[config.mk]
export PLATFORM = asap7
export DESIGN_NAME = control_sequencer
export DESIGN_NICKNAME = d
export VERILOG_FILES = /design/src/rtl/control_sequencer_pkg.sv /design/src/rtl/control_sequencer_encoder.sv /design/src/rtl/control_sequencer.sv
export SDC_FILE = /design/constraint.sdc
export NUM_CORES = 1
export LEC_CHECK = 0
export ABC_CLOCK_PERIOD_IN_PS = 1300
export BUFFER_PORTS_ARGS = -buffer_cell BUFx2_ASAP7_75t_R
export CAP_MARGIN = 20
export CORE_AREA = 1 1 17.5 17.7
export CORNER = WC
export CTS_BUF_LIST = BUFx4_ASAP7_75t_R
export CTS_CLUSTER_DIAMETER = 40
export DETAILED_ROUTE_END_ITERATION = 8
export DIE_AREA = 0 0 18.5 18.7
export PLACE_DENSITY = 0.69
export SYNTH_ARGS = -nofsm -noshare
export SYNTH_HDL_FRONTEND = slang
export SYNTH_HIERARCHICAL = 1
export SYNTH_MINIMUM_KEEP_SIZE = 0
export SYNTH_SLANG_ARGS = --single-unit
[constraint.sdc]
# times in ps, capacitances in fF
create_clock -name clock -period 1300 [get_ports clock]
set_clock_uncertainty 5 [all_clocks]
set_input_delay 260 -clock clock [delete_from_list [all_inputs] [get_ports clock]]
set_output_delay 260 -clock clock [all_outputs]
set_load 2 [all_outputs]
[src/rtl/control_sequencer_pkg.sv]
// Shared opcodes, FS codes, control-word field positions, NOP word and
// sequencer state encoding for the control sequencer.
package control_sequencer_pkg;

  localparam logic [3:0] OP_NOP  = 4'd0;
  localparam logic [3:0] OP_MOVI = 4'd1;
  localparam logic [3:0] OP_ADD  = 4'd2;
  localparam logic [3:0] OP_ADDI = 4'd3;
  localparam logic [3:0] OP_XOR  = 4'd4;
  localparam logic [3:0] OP_LSLI = 4'd5;
  localparam logic [3:0] OP_STUR = 4'd6;
  localparam logic [3:0] OP_LDUR = 4'd7;

  localparam logic [4:0] FS_PASS = 5'b00100;
  localparam logic [4:0] FS_ADD  = 5'b01000;
  localparam logic [4:0] FS_XOR  = 5'b01100;
  localparam logic [4:0] FS_LSL  = 5'b10000;

  localparam logic [4:0] XZR = 5'd31;

  localparam int PS_LSB   = 29;
  localparam int DA_LSB   = 24;
  localparam int SA_LSB   = 19;
  localparam int SB_LSB   = 14;
  localparam int FS_LSB   = 9;
  localparam int REGW_B   = 8;
  localparam int RAMW_B   = 7;
  localparam int EN_MEM_B = 6;
  localparam int EN_ALU_B = 5;
  localparam int EN_B_B   = 4;
  localparam int EN_PC_B  = 3;
  localparam int SELB_B   = 2;
  localparam int PCSEL_B  = 1;
  localparam int SL_B     = 0;

  localparam logic [30:0] NOP_WORD = {2'b00, XZR, XZR, XZR, 5'b00000, 9'b00_0100_000};

  typedef enum logic [1:0] {ST_IDLE, ST_EXEC, ST_MEM_A, ST_MEM_B} state_t;

  function automatic logic op_legal(input logic [3:0] op);
    return !op[3];
  endfunction

  function automatic logic op_uses_imm(input logic [3:0] op);
    return (op == OP_MOVI) || (op == OP_ADDI) || (op == OP_LSLI) ||
           (op == OP_STUR) || (op == OP_LDUR);
  endfunction

endpackage

[src/rtl/control_sequencer_encoder.sv]
// Maps (op, phase, rd, rn, rm) to the datapath control word; phase is the
// state the sequencer is entering. Also flags the last cycle of a legal op.
module control_word_encoder
  import control_sequencer_pkg::*;
#(
  parameter int CW_W = 31
) (
  input  logic [3:0]      op,
  input  state_t          phase,
  input  logic [4:0]      rd,
  input  logic [4:0]      rn,
  input  logic [4:0]      rm,
  output logic [CW_W-1:0] word,
  output logic            last
);

  logic [1:0] ps;
  logic [4:0] da, sa, sb, fs;
  logic       regw, ramw, en_mem, en_alu, en_b, selb;

  always_comb begin
    ps = 2'b00; da = XZR; sa = XZR; sb = XZR; fs = 5'b00000;
    regw = 1'b0; ramw = 1'b0; en_mem = 1'b0; en_alu = 1'b1; en_b = 1'b0; selb = 1'b0;
    last = 1'b0;
    // Idle and illegal opcodes fall through as the NOP word.
    if (phase != ST_IDLE && op_legal(op)) begin
      last = (phase != ST_MEM_A);
      case (op)
        OP_MOVI: begin da = rd; fs = FS_PASS; selb = 1'b1; regw = 1'b1; end
        OP_ADD:  begin da = rd; sa = rn; sb = rm; fs = FS_ADD; regw = 1'b1; end
        OP_XOR:  begin da = rd; sa = rn; sb = rm; fs = FS_XOR; regw = 1'b1; end
        OP_ADDI: begin da = rd; sa = rn; fs = FS_ADD; selb = 1'b1; regw = 1'b1; end
        OP_LSLI: begin da = rd; sa = rn; fs = FS_LSL; selb = 1'b1; regw = 1'b1; end
        OP_STUR: begin
          sa = rn; sb = rd; fs = FS_ADD; selb = 1'b1;
          ramw = 1'b1; en_b = 1'b1; en_alu = 1'b0;
        end
        OP_LDUR: begin
          sa = rn; fs = FS_ADD; selb = 1'b1; en_mem = 1'b1; en_alu = 1'b0;
          if (phase == ST_MEM_B) begin regw = 1'b1; da = rd; end
        end
        default: ;
      endcase
      if (last) ps = 2'b01;
    end

    word = '0;
    word[PS_LSB +: 2] = ps;
    word[DA_LSB +: 5] = da;
    word[SA_LSB +: 5] = sa;
    word[SB_LSB +: 5] = sb;
    word[FS_LSB +: 5] = fs;
    word[REGW_B]      = regw;
    word[RAMW_B]      = ramw;
    word[EN_MEM_B]    = en_mem;
    word[EN_ALU_B]    = en_alu;
    word[EN_B_B]      = en_b;
    word[SELB_B]      = selb;
  end

endmodule

[src/rtl/control_sequencer.sv]
// Command sequencer: accepts one instruction per cycle (LDUR takes two) and
// emits a registered control word, constant, done pulse and retire count.
module control_sequencer
  import control_sequencer_pkg::*;
#(
  parameter int CW_W = 31
) (
  input  logic            clock,
  input  logic            reset,
  input  logic            cmd_valid,
  output logic            cmd_ready,
  input  logic [3:0]      cmd_op,
  input  logic [4:0]      cmd_rd,
  input  logic [4:0]      cmd_rn,
  input  logic [4:0]      cmd_rm,
  input  logic [63:0]     cmd_imm,
  output logic [CW_W-1:0] controlWord,
  output logic [63:0]     K,
  output logic            done,
  output logic [15:0]     retired,
  output logic            err
);

  state_t          state, state_nxt;
  logic            accept;
  logic [3:0]      lat_op, enc_op;
  logic [4:0]      lat_rd, lat_rn, lat_rm, enc_rd, enc_rn, enc_rm;
  logic [63:0]     lat_imm, enc_imm, k_nxt;
  logic [CW_W-1:0] word_nxt;
  logic            last_nxt;

  always_ff @(posedge clock) begin
    if (reset) state <= ST_IDLE;
    else       state <= state_nxt;
  end

  always_comb begin
    cmd_ready = !reset && (state != ST_MEM_A);
    accept    = cmd_valid && cmd_ready;
    state_nxt = ST_IDLE;
    case (state)
      ST_MEM_A: state_nxt = ST_MEM_B;
      default:  if (accept) state_nxt = (cmd_op == OP_LDUR) ? ST_MEM_A : ST_EXEC;
    endcase
    // A fresh command drives the encoder directly; MEM_B reuses the latched LDUR.
    enc_op = lat_op; enc_rd = lat_rd; enc_rn = lat_rn; enc_rm = lat_rm; enc_imm = lat_imm;
    if (accept) begin
      enc_op = cmd_op; enc_rd = cmd_rd; enc_rn = cmd_rn; enc_rm = cmd_rm; enc_imm = cmd_imm;
    end
    k_nxt = (state_nxt != ST_IDLE && op_uses_imm(enc_op)) ? enc_imm : 64'd0;
  end

  control_word_encoder #(.CW_W(CW_W)) u_enc (
    .op    (enc_op),
    .phase (state_nxt),
    .rd    (enc_rd),
    .rn    (enc_rn),
    .rm    (enc_rm),
    .word  (word_nxt),
    .last  (last_nxt)
  );

  always_ff @(posedge clock) begin
    if (reset) begin
      controlWord <= NOP_WORD;
      K           <= 64'd0;
      done        <= 1'b0;
      retired     <= 16'd0;
      err         <= 1'b0;
      lat_op      <= OP_NOP;
      lat_rd      <= 5'd0;
      lat_rn      <= 5'd0;
      lat_rm      <= 5'd0;
      lat_imm     <= 64'd0;
    end else begin
      controlWord <= word_nxt;
      K           <= k_nxt;
      done        <= last_nxt;
      if (last_nxt) retired <= retired + 16'd1;
      if (accept && !op_legal(cmd_op)) err <= 1'b1;
      if (accept) begin
        lat_op  <= cmd_op;
        lat_rd  <= cmd_rd;
        lat_rn  <= cmd_rn;
        lat_rm  <= cmd_rm;
        lat_imm <= cmd_imm;
      end
    end
  end

endmodule

==> reports/metrics.csv, run 1 <==
metric,value,unit
die_area,346,sq um
diodes,0,
crit_required,1385,ps
initial_utilization,44.2,%
final_cell_mix,"201 x BUFx2, 198 x DFFHQNx1, 131 x OA211x2, 120 x INVx1, 77 x NAND2x1",
die_w,18.5,um
pin_count,200,
p_int,188,uW
hpwl,1320,um
fmax,1.15,GHz
drt-m2-wl,798,um
netlist_instances,901,
setup_viol,0,
p_sw,72.3,uW
synthFlopType,DFFHQNx1,
combPwrFrac,10.8,%
globalplace.congestion,0.526,
crit_type,primary input to flip-flop,
end_kind,flip-flop,
worst_pin_slew,283,ps
ir_drop,0.893,mV
path_max_fanout,31,
vias,6753,
via_per_inst,6.30,
timing.setup.tns,0,ps
avgSynthCellArea,0.133,sq um
utilization,46.9,%
ys_warn_count,33,
cts_tree,done,
wl_m3,819,um
core-area,271,sq um
hold_class,flip-flop to flip-flop,
synth_top_area_cell,DFFHQNx1,
max_cap_violations,0,
yosysSeqAreaShare,48.1,%
period_needed,872,ps
syn_to_final_growth,6.00,%
fin_nets,1023,
holdWs,74.7,ps
rows,61,
clock-sinks,198,
die_h,18.7,um
port_buffers,199,
wl_per_cell,1.78,um
clkPwrFrac,31.8,%
switching_share,27.6,%
ys_ff_latch,198,
start_kind,primary input,
min_period_over_period,67.1,%
wl,1910,um
grt_first_pass_wirelength,3020,um
drive_gt1_share,50.5,%
clock-root-buffer,BUFx4,
cts_made_buffers,17,
ant_nets,0,
synth_top_area_share,48.1,%
netlist_top_cells_area,"DFFHQNx1 48%, OA211x2 13%, BUFx2 7.0%",
hold_viol,0,
clk_pin_slew_worst_paths,51,ps
drcViolationCount,0,
final_common_cell,BUFx2,
clock_latency,117,ps
grt_max_degree,119,
wl_m4,212,um
leakage,1630,nW
ys_async_sr_fraction,0,%
drtIter0Drc,177,
finalMaxSlewViolations,0,
arrival,957,ps
slew_headroom,11.7,%
grt_use_total,6.65,%
status,completed,
clock_path_buffers,2,
first_global_vias,6504,
rsz0062_at_grt,no,
drt_first_pass_iters,4,
synth_area,120,sq um
synth_cell_types,36,
seqPwrFrac,57.3,%
cts-htree-levels,4,
cts_hold_buf,0,
cts_resized,0,
globalRouteOverflowTotal,0,
cts_setup_buffers,0,
powerDensity,2060,nW/um^2
[worst max-delay path: stages]
cell and delay [ps]:
BUFx2 60, INVx3 21, OA211x2 69, BUFx2 124, OAI21x1 96, INVx1 30
AND2x2 51, INVx4 18, OR4x1 74, OR4x1 71, XNOR2x2 46, AND2x2 27
[per-stage QoR]
step                setup WS, ps  cell area [sq um]  std cells  power [mW]
global route                 412                127       1072       0.270
finish                       428                127       1072       0.262
global placement             317                122       1040       0.184
floorplan                    431                120        906       0.183
detailed placement           309                122       1040       0.184
CTS                          436                127       1072       0.264
[state kept, by name (all words and copies together), names as in the netlist]
signal       count
err              1
lat_rn           5
retired         16
lat_op           4
lat_imm         64
controlWord     31
K               64
lat_rd           5
lat_rm           5
state            2
done             1
[layout make-up]
class | count | area [sq um]
clock buffers | 17 | 1.74
clock inverters | 15 | 3.69
fillers | 1299 | 144
inverters | 123 | 5.47
multi-input cells | 387 | 39.7
flip-flops and latches | 198 | 57.7
well taps | 122 | 3.56
tie cells | 6 | 0.262
repair buffers | 204 | 15.0
[power by group through the flow]
stage	clock network (mW)	registers [mW]	logic, mW
2_1_floorplan	0	0.156	0.0268
5_1_grt	0.0895	0.150	0.0301
4_1_cts	0.0853	0.150	0.0285
3_5_place_dp	0	0.156	0.0284
6_report	0.0833	0.150	0.0284
3_3_place_gp	0	0.156	0.0282
[final timing paths]
path / end / startpoint / slack, ps / depth (start not counted)
setup reg to reg: retired[9]$_SDFFE_PP0P_ / state[0]$_SDFF_PP0_ / 527 / 11
hold reg to reg: err$_SDFFE_PP0P_ / err$_SDFFE_PP0P_ / 75 / 1
setup / recovery: retired[9]$_SDFFE_PP0P_ / reset / 428 / 12
hold / removal: err$_SDFFE_PP0P_ / err$_SDFFE_PP0P_ / 75 / 1
[Yosys cell counts, types with 2 or more instances]
cell type	instances
DFFHQNx1	198
OA211x2	131
INVx1	121
BUFx2	116
NAND2x1	77
BUFx3	55
AND2x2	46
OR2x2	25
NOR2x1	24
AO21x2	18
BUFx6f	14
AND3x1	11
OR4x1	7
BUFx12f	6
OR3x1	6
AO21x1	5
AO221x1	5
OR4x2	5
XNOR2x2	4
AOI21x1	3
OA21x2	3
OR5x1	3
AND2x4	2
AND3x2	2
OAI21x1	2
XOR2x2	2
[logic make-up after synthesis]
group / synth area share [%]
buffers and inverters: 18.7
and+or+nand+nor: 15.9
DFF: 48.1
AOI/OAI and AO/OA: 16.3
xor gates and xnor gates: 0.948
other: 0.0365
[per-layer routing]
metal / GRT usage, % / share of wire, %
M7: 0 / 0
M6: 0 / 0
M5: 2.16 / 4.2
M4: 3.45 / 11
M3: 11.8 / 43
M2: 15.4 / 42
Power figures use the tool's default switching activity.
==> run 2, diff against run 1 <==
--- a/config.mk
+++ b/config.mk
@@ -5,7 +5,7 @@
 export SDC_FILE = /design/constraint.sdc
 export NUM_CORES = 1
 export LEC_CHECK = 0
-export ABC_CLOCK_PERIOD_IN_PS = 1300
+export ABC_CLOCK_PERIOD_IN_PS = 715
 export BUFFER_PORTS_ARGS = -buffer_cell BUFx2_ASAP7_75t_R
 export CAP_MARGIN = 20
 export CORE_AREA = 1 1 17.5 17.7
@@ -14,7 +14,7 @@
 export CTS_CLUSTER_DIAMETER = 40
 export DETAILED_ROUTE_END_ITERATION = 8
 export DIE_AREA = 0 0 18.5 18.7
-export PLACE_DENSITY = 0.69
+export PLACE_DENSITY = 0.72
 export SYNTH_ARGS = -nofsm -noshare
 export SYNTH_HDL_FRONTEND = slang
 export SYNTH_HIERARCHICAL = 1
==> constraint.sdc (replaced) <==
# times in ps, capacitances in fF
create_clock -name clock -period 715 [get_ports clock]
set_clock_uncertainty 5 [all_clocks]
set_input_delay 143 -clock clock [delete_from_list [all_inputs] [get_ports clock]]
set_output_delay 143 -clock clock [all_outputs]
set_load 2 [all_outputs]
==> reports/metrics.csv, run 2 (synthesis results as in run 1) <==
metric,value,unit,change
ant_nets,0,,unchanged
finalMaxSlewViolations,0,,unchanged
cts_hold_buf,0,,unchanged
fill_cells,1321,,"was 1,299"
grt_max_degree,126,,was 119
rows,61,,unchanged
path_max_fanout,11,,was 31
cts-htree-levels,4,,unchanged
globalplace.congestion,0.523,,was 0.526
grt_first_pass_wirelength,3050,um,was 3020 um
core-area,271,sq um,unchanged
max_cap_violations,0,,unchanged
drcViolationCount,0,,unchanged
timing.setup.tns,0,ps,unchanged
rsz0062_at_grt,no,,unchanged
drive_gt1_share,51.0,%,was 50.5%
drtIter0Drc,183,,was 177
initial_utilization,44.2,%,unchanged
powerDensity,3700,nW/um^2,was 2060 nW/um^2
clk_pin_slew_worst_paths,52,ps,was 51 ps
fin_nets,1028,,"was 1,023"
arrival,687,ps,was 957 ps
worst_pin_slew,271,ps,was 283 ps
start_kind,flip-flop,,was primary input
cts_resized,0,,unchanged
multi_input_comb_area,39.9,sq um,was 39.7 sq um
cts_made_buffers,17,,unchanged
ir_drop,1.60,mV,was 0.893 mV
finalNonFillerCells,1077,,"was 1,072"
hold_class,primary input to flip-flop,,was flip-flop to flip-flop
die_h,18.7,um,unchanged
final_common_cell,BUFx2,,unchanged
via_per_inst,6.40,,was 6.30
wl_per_cell,1.82,um,was 1.78 um
crit_required,804,ps,was 1385 ps
die_w,18.5,um,unchanged
die_area,346,sq um,unchanged
fin_ws,118,ps,was 428 ps
drt_first_pass_iters,4,,unchanged
fmax,1.67,GHz,
cts_setup_buffers,0,,unchanged
first_global_vias,6333,,"was 6,504"
crit_type,flip-flop to flip-flop,,was primary input to flip-flop
port_buffers,199,,unchanged
diodes,0,,unchanged
clock_path_buffers,2,,unchanged
clock-root-buffer,BUFx4,,unchanged
pre_cts_ws,57.8,ps,was 309 ps
clock-sinks,198,,unchanged
wl,1960,um,was 1910 um
period_needed,597,ps,
final_cell_mix,"204 x BUFx2, 198 x DFFHQNx1, 131 x OA211x2, 119 x INVx1, 76 x NAND2x1",,"was 201 x BUFx2, 198 x DFFHQNx1, 131 x OA211x2, 120 x INVx1, 77 x NAND2x1"
hpwl,1360,um,was 1320 um
leakage,1650,nW,was 1630 nW
clock_latency,118,ps,was 117 ps
syn_to_final_growth,7.34,%,was 6.00%
placed_cells,1043,,"was 1,040"
vias,6896,,"was 6,753"
setup_viol,0,,unchanged
pin_count,200,,unchanged
register_area,57.7,sq um,unchanged
slew_headroom,15.2,%,was 11.7%
status,completed,,unchanged
reg_top3,"K x64, lat_imm x64, controlWord x31",,unchanged
cts_tree,done,,unchanged
end_kind,flip-flop,,unchanged
hold_viol,0,,unchanged
globalRouteOverflowTotal,0,,unchanged
grt_use_total,6.76,%,was 6.65%
min_period_over_period,83.5,%,
## run 2: through the flow
step / cell area (sq um) / util, % / hold WS [ps] / total power, mW
2_1_floorplan: 120 / - / 71.3 / 0.331
3_3_place_gp: 122 / 45.0 / 83.8 / 0.334
4_1_cts: 128 / 47.1 / 48.9 / 0.480
3_5_place_dp: 122 / 45.0 / 79.2 / 0.335
5_1_grt: 129 / 47.5 / 46.5 / 0.492
6_report: 129 / 47.5 / 54.4 / 0.477
## run 2: layout make-up
type / instances / area share (%)
tie: 6 / 0.204
sequential: 198 / 44.8
clock inverter: 15 / 3.09
timing repair buffer: 209 / 12.5
inverter: 123 / 4.26
tap: 122 / 2.76
multi-input combinational: 387 / 31.0
clock buffer: 17 / 1.35
## run 2: critical path, stage by stage (launching register included)
cell and delay (ps):
DFFHQNx1 104, INVx1 27, OA211x2 81, NAND2x2 37, OAI21x1 27, INVx2 16, AND2x4 35, INVx4 15
OR4x1 81, OR4x1 71, XNOR2x2 47, AND2x2 28
## run 2: report_power, final
part / total [mW] / switching (mW) / internal, mW
sequential: 0.272 / 0.00379 / 0.268
clock: 0.152 / 0.104 / 0.0483
combinational: 0.0522 / 0.0250 / 0.0261
total: 0.477 / 0.133 / 0.342
## run 2: per-layer routing
| metal | wire [um] | vias up | share of wire [%] | track usage (%) |
|---|---|---|---|---|
| M7 | 0 | - | 0 | 0 |
| M6 | 0 | 0 | 0 | 0 |
| M5 | 111 | 0 | 5.7 | 2.86 |
| M4 | 206 | 106 | 10 | 3.03 |
| M3 | 817 | 402 | 42 | 11.5 |
| M2 | 827 | 3547 | 42 | 16.2 |
| M1 | - | 2841 | - | - |
## run 2: path summary, 6_finish.rpt
check	from	endpoint	slack, ps	cells past startpoint
hold reg to reg	err$_SDFFE_PP0P_	err$_SDFFE_PP0P_	78	1
setup / recovery	state[0]$_SDFF_PP0_	retired[9]$_SDFFE_PP0P_	118	11
hold / removal	cmd_op[3]	err$_SDFFE_PP0P_	54	3
setup reg to reg	state[0]$_SDFF_PP0_	retired[9]$_SDFFE_PP0P_	118	11
==> run 3, diff against run 2 <==
--- a/config.mk
+++ b/config.mk
@@ -5,7 +5,7 @@
 export SDC_FILE = /design/constraint.sdc
 export NUM_CORES = 1
 export LEC_CHECK = 0
-export ABC_CLOCK_PERIOD_IN_PS = 715
+export ABC_CLOCK_PERIOD_IN_PS = 507
 export BUFFER_PORTS_ARGS = -buffer_cell BUFx2_ASAP7_75t_R
 export CAP_MARGIN = 20
 export CORE_AREA = 1 1 17.5 17.7
==> constraint.sdc (replaced) <==
# times in ps, capacitances in fF
create_clock -name clock -period 507 [get_ports clock]
set_clock_uncertainty 5 [all_clocks]
set_input_delay 101.4 -clock clock [delete_from_list [all_inputs] [get_ports clock]]
set_output_delay 101.4 -clock clock [all_outputs]
set_load 2 [all_outputs]
==> reports/metrics.csv, run 3 (synthesis results as in run 1) <==
metric,value,unit,change
hold_end,lat_imm[46]$_SDFF_PP0_,,was err$_SDFFE_PP0P_
hold_class,primary input to flip-flop,,unchanged
die_area,346,sq um,unchanged
max_stage_delay,90,ps,was 104 ps
hpwl,1420,um,was 1360 um
cts_hold_buf,0,,unchanged
r2r_slack,3,ps,was 118 ps
drtIter0Drc,168,,was 183
diodes,0,,unchanged
cp_slowest_cell,DFFHQNx1,,unchanged
drive_gt1_share,52.9,%,was 51.0%
leakage,1720,nW,was 1650 nW
crit_required,599,ps,was 804 ps
path_max_fanout,5,,was 11
grt_use_total,6.97,%,was 6.76%
ant_nets,0,,unchanged
fin_nets,1064,,"was 1,028"
cp_num_cells,11,,unchanged
worst_pin_slew,205,ps,was 271 ps
status,completed,,unchanged
max_cap_violations,0,,unchanged
core-area,271,sq um,unchanged
initial_utilization,44.2,%,unchanged
cts_made_buffers,17,,unchanged
clock_path_buffers,2,,unchanged
pin_count,200,,unchanged
multi_input_comb_area,39.9,sq um,about the same
arrival,596,ps,was 687 ps
reg_top3,"K x64, lat_imm x64, controlWord x31",,unchanged
globalplace.congestion,0.532,,was 0.523
fill_cells,1297,,"was 1,321"
end_kind,flip-flop,,unchanged
powerDensity,5190,nW/um^2,was 3700 nW/um^2
crit_buf_inv,4,,was 3
final_cell_mix,"226 x BUFx2, 198 x DFFHQNx1, 131 x OA211x2, 119 x INVx1, 76 x NAND2x1",,"was 204 x BUFx2, 198 x DFFHQNx1, 131 x OA211x2, 119 x INVx1, 76 x NAND2x1"
grt_max_degree,118,,was 126
register_area,57.7,sq um,unchanged
cts_tree,done,,unchanged
start_kind,flip-flop,,unchanged
r2r_start,state[0]$_SDFF_PP0_,,unchanged
drt_first_pass_iters,4,,unchanged
via_per_inst,6.29,,was 6.40
port_buffers,199,,unchanged
clock-sinks,198,,unchanged
die_w,18.5,um,unchanged
min_period_over_period,99.5,%,was 83.5%
rows,61,,unchanged
rsz0062_at_grt,yes,,was no
crit_chain,"INVx1, OA211x2, BUFx6f, AO21x2, AND2x4, INVx4, OR4x1, BUFx3, OR3x1, NAND2x1, AND3x1",,"was INVx1, OA211x2, NAND2x2, OAI21x1, INVx2, AND2x4, INVx4, OR4x1, OR4x1, XNOR2x2, AND2x2"
wl,2000,um,was 1960 um
setup_viol,0,,unchanged
syn_to_final_growth,9.82,%,was 7.34%
clk_pin_slew_worst_paths,58,ps,was 52 ps
crit_family,simple AND/OR/NAND/NOR gates,,unchanged
die_h,18.7,um,unchanged
fmax,1.98,GHz,was 1.67 GHz
final_common_cell,BUFx2,,unchanged
min_path_cells,2,,was 3
first_global_vias,6764,,"was 6,333"
hold_start,cmd_imm[46],,was cmd_op[3]
drcViolationCount,0,,unchanged
timing.setup.tns,0,ps,unchanged
clock-root-buffer,BUFx4,,unchanged
grt_first_pass_wirelength,3170,um,was 3050 um
cts-htree-levels,4,,unchanged
wl_per_cell,1.79,um,was 1.82 um
period_needed,504,ps,was 597 ps
finalMaxSlewViolations,0,,unchanged
clock_latency,119,ps,was 118 ps
slew_headroom,36.0,%,was 15.2%
ir_drop,2.11,mV,was 1.60 mV
finalPower,684,uW,was 477 uW
vias,6999,,"was 6,896"
r2r-end,retired[8]$_SDFFE_PP0P_,,was retired[9]$_SDFFE_PP0P_
hold_viol,0,,unchanged
crit_type,flip-flop to flip-flop,,unchanged
reg2regPathDepth,11,,unchanged
globalRouteOverflowTotal,0,,unchanged
## run 3: cell count changes in the layout (fill, tap and decap cells not counted), sizes merged
cell  delta
BUF     +36
## run 3: area by class of cell
type | count | area share, %
well taps | 122 | 2.70
tie cells | 6 | 0.199
repair buffers | 245 | 14.3
flip-flops and latches | 198 | 43.8
inverters | 123 | 4.19
clock inverters | 15 | 3.20
clock buffers | 17 | 1.32
multi-input cells | 387 | 30.3
## run 3: how the worst max path moves through the flow
stage / endpoint / startpoint / slack (ps)
2_1_floorplan: retired[9]$_SDFFE_PP0P_ / reset / -153
3_3_place_gp: retired[8]$_SDFFE_PP0P_ / reset / -45
3_5_place_dp: retired[15]$_SDFFE_PP0P_ / reset / -48
4_1_cts: retired[9]$_SDFFE_PP0P_ / state[0]$_SDFF_PP0_ / 4
5_1_grt: retired[15]$_SDFFE_PP0P_ / state[0]$_SDFF_PP0_ / -11
6_report: retired[8]$_SDFFE_PP0P_ / state[0]$_SDFF_PP0_ / 3
## run 3: what timing repair did
action | in CTS | in global routing
setup buffers | 2 | 1
resized for setup | 1 | 1
setup endpoints to repair | 3 | 13
pin swaps | 6 | 3
## run 3: routing by layer
layer  vias to the layer above  wire length [um]  part of all wire [%]  global-route usage [%]
M7                           -                 0                     0                       0
M2                        3612               813                    41                    15.5
M4                         107               207                    10                    3.23
M6                           0                 0                     0                       0
M3                         367               877                    44                    12.9
M1                        2913                 -                     -                       -
M5                           0                99                   5.0                    2.76
## run 3: power by group
| part | internal [mW] | switching, mW | leakage, nW |
|---|---|---|---|
| combinational | 0.0390 | 0.0362 | 1120 |
| sequential | 0.378 | 0.00527 | 533 |
| clock | 0.0710 | 0.153 | 65.4 |
| total | 0.488 | 0.194 | 1720 |
## run 3: stage by stage
stage / area [sq um] / utilization [%] / hold WS [ps] / std cells / setup slack [ps]
2_1_floorplan: 121 / - / 71.3 / 906 / -153
3_3_place_gp: 125 / 46.3 / 74.2 / 1078 / -45.0
3_5_place_dp: 125 / 46.3 / 75.0 / 1078 / -48.3
4_1_cts: 132 / 48.5 / 13.6 / 1112 / 4.28
5_1_grt: 132 / 48.6 / 7.16 / 1113 / -10.8
6_report: 132 / 48.6 / 16.5 / 1113 / 2.78
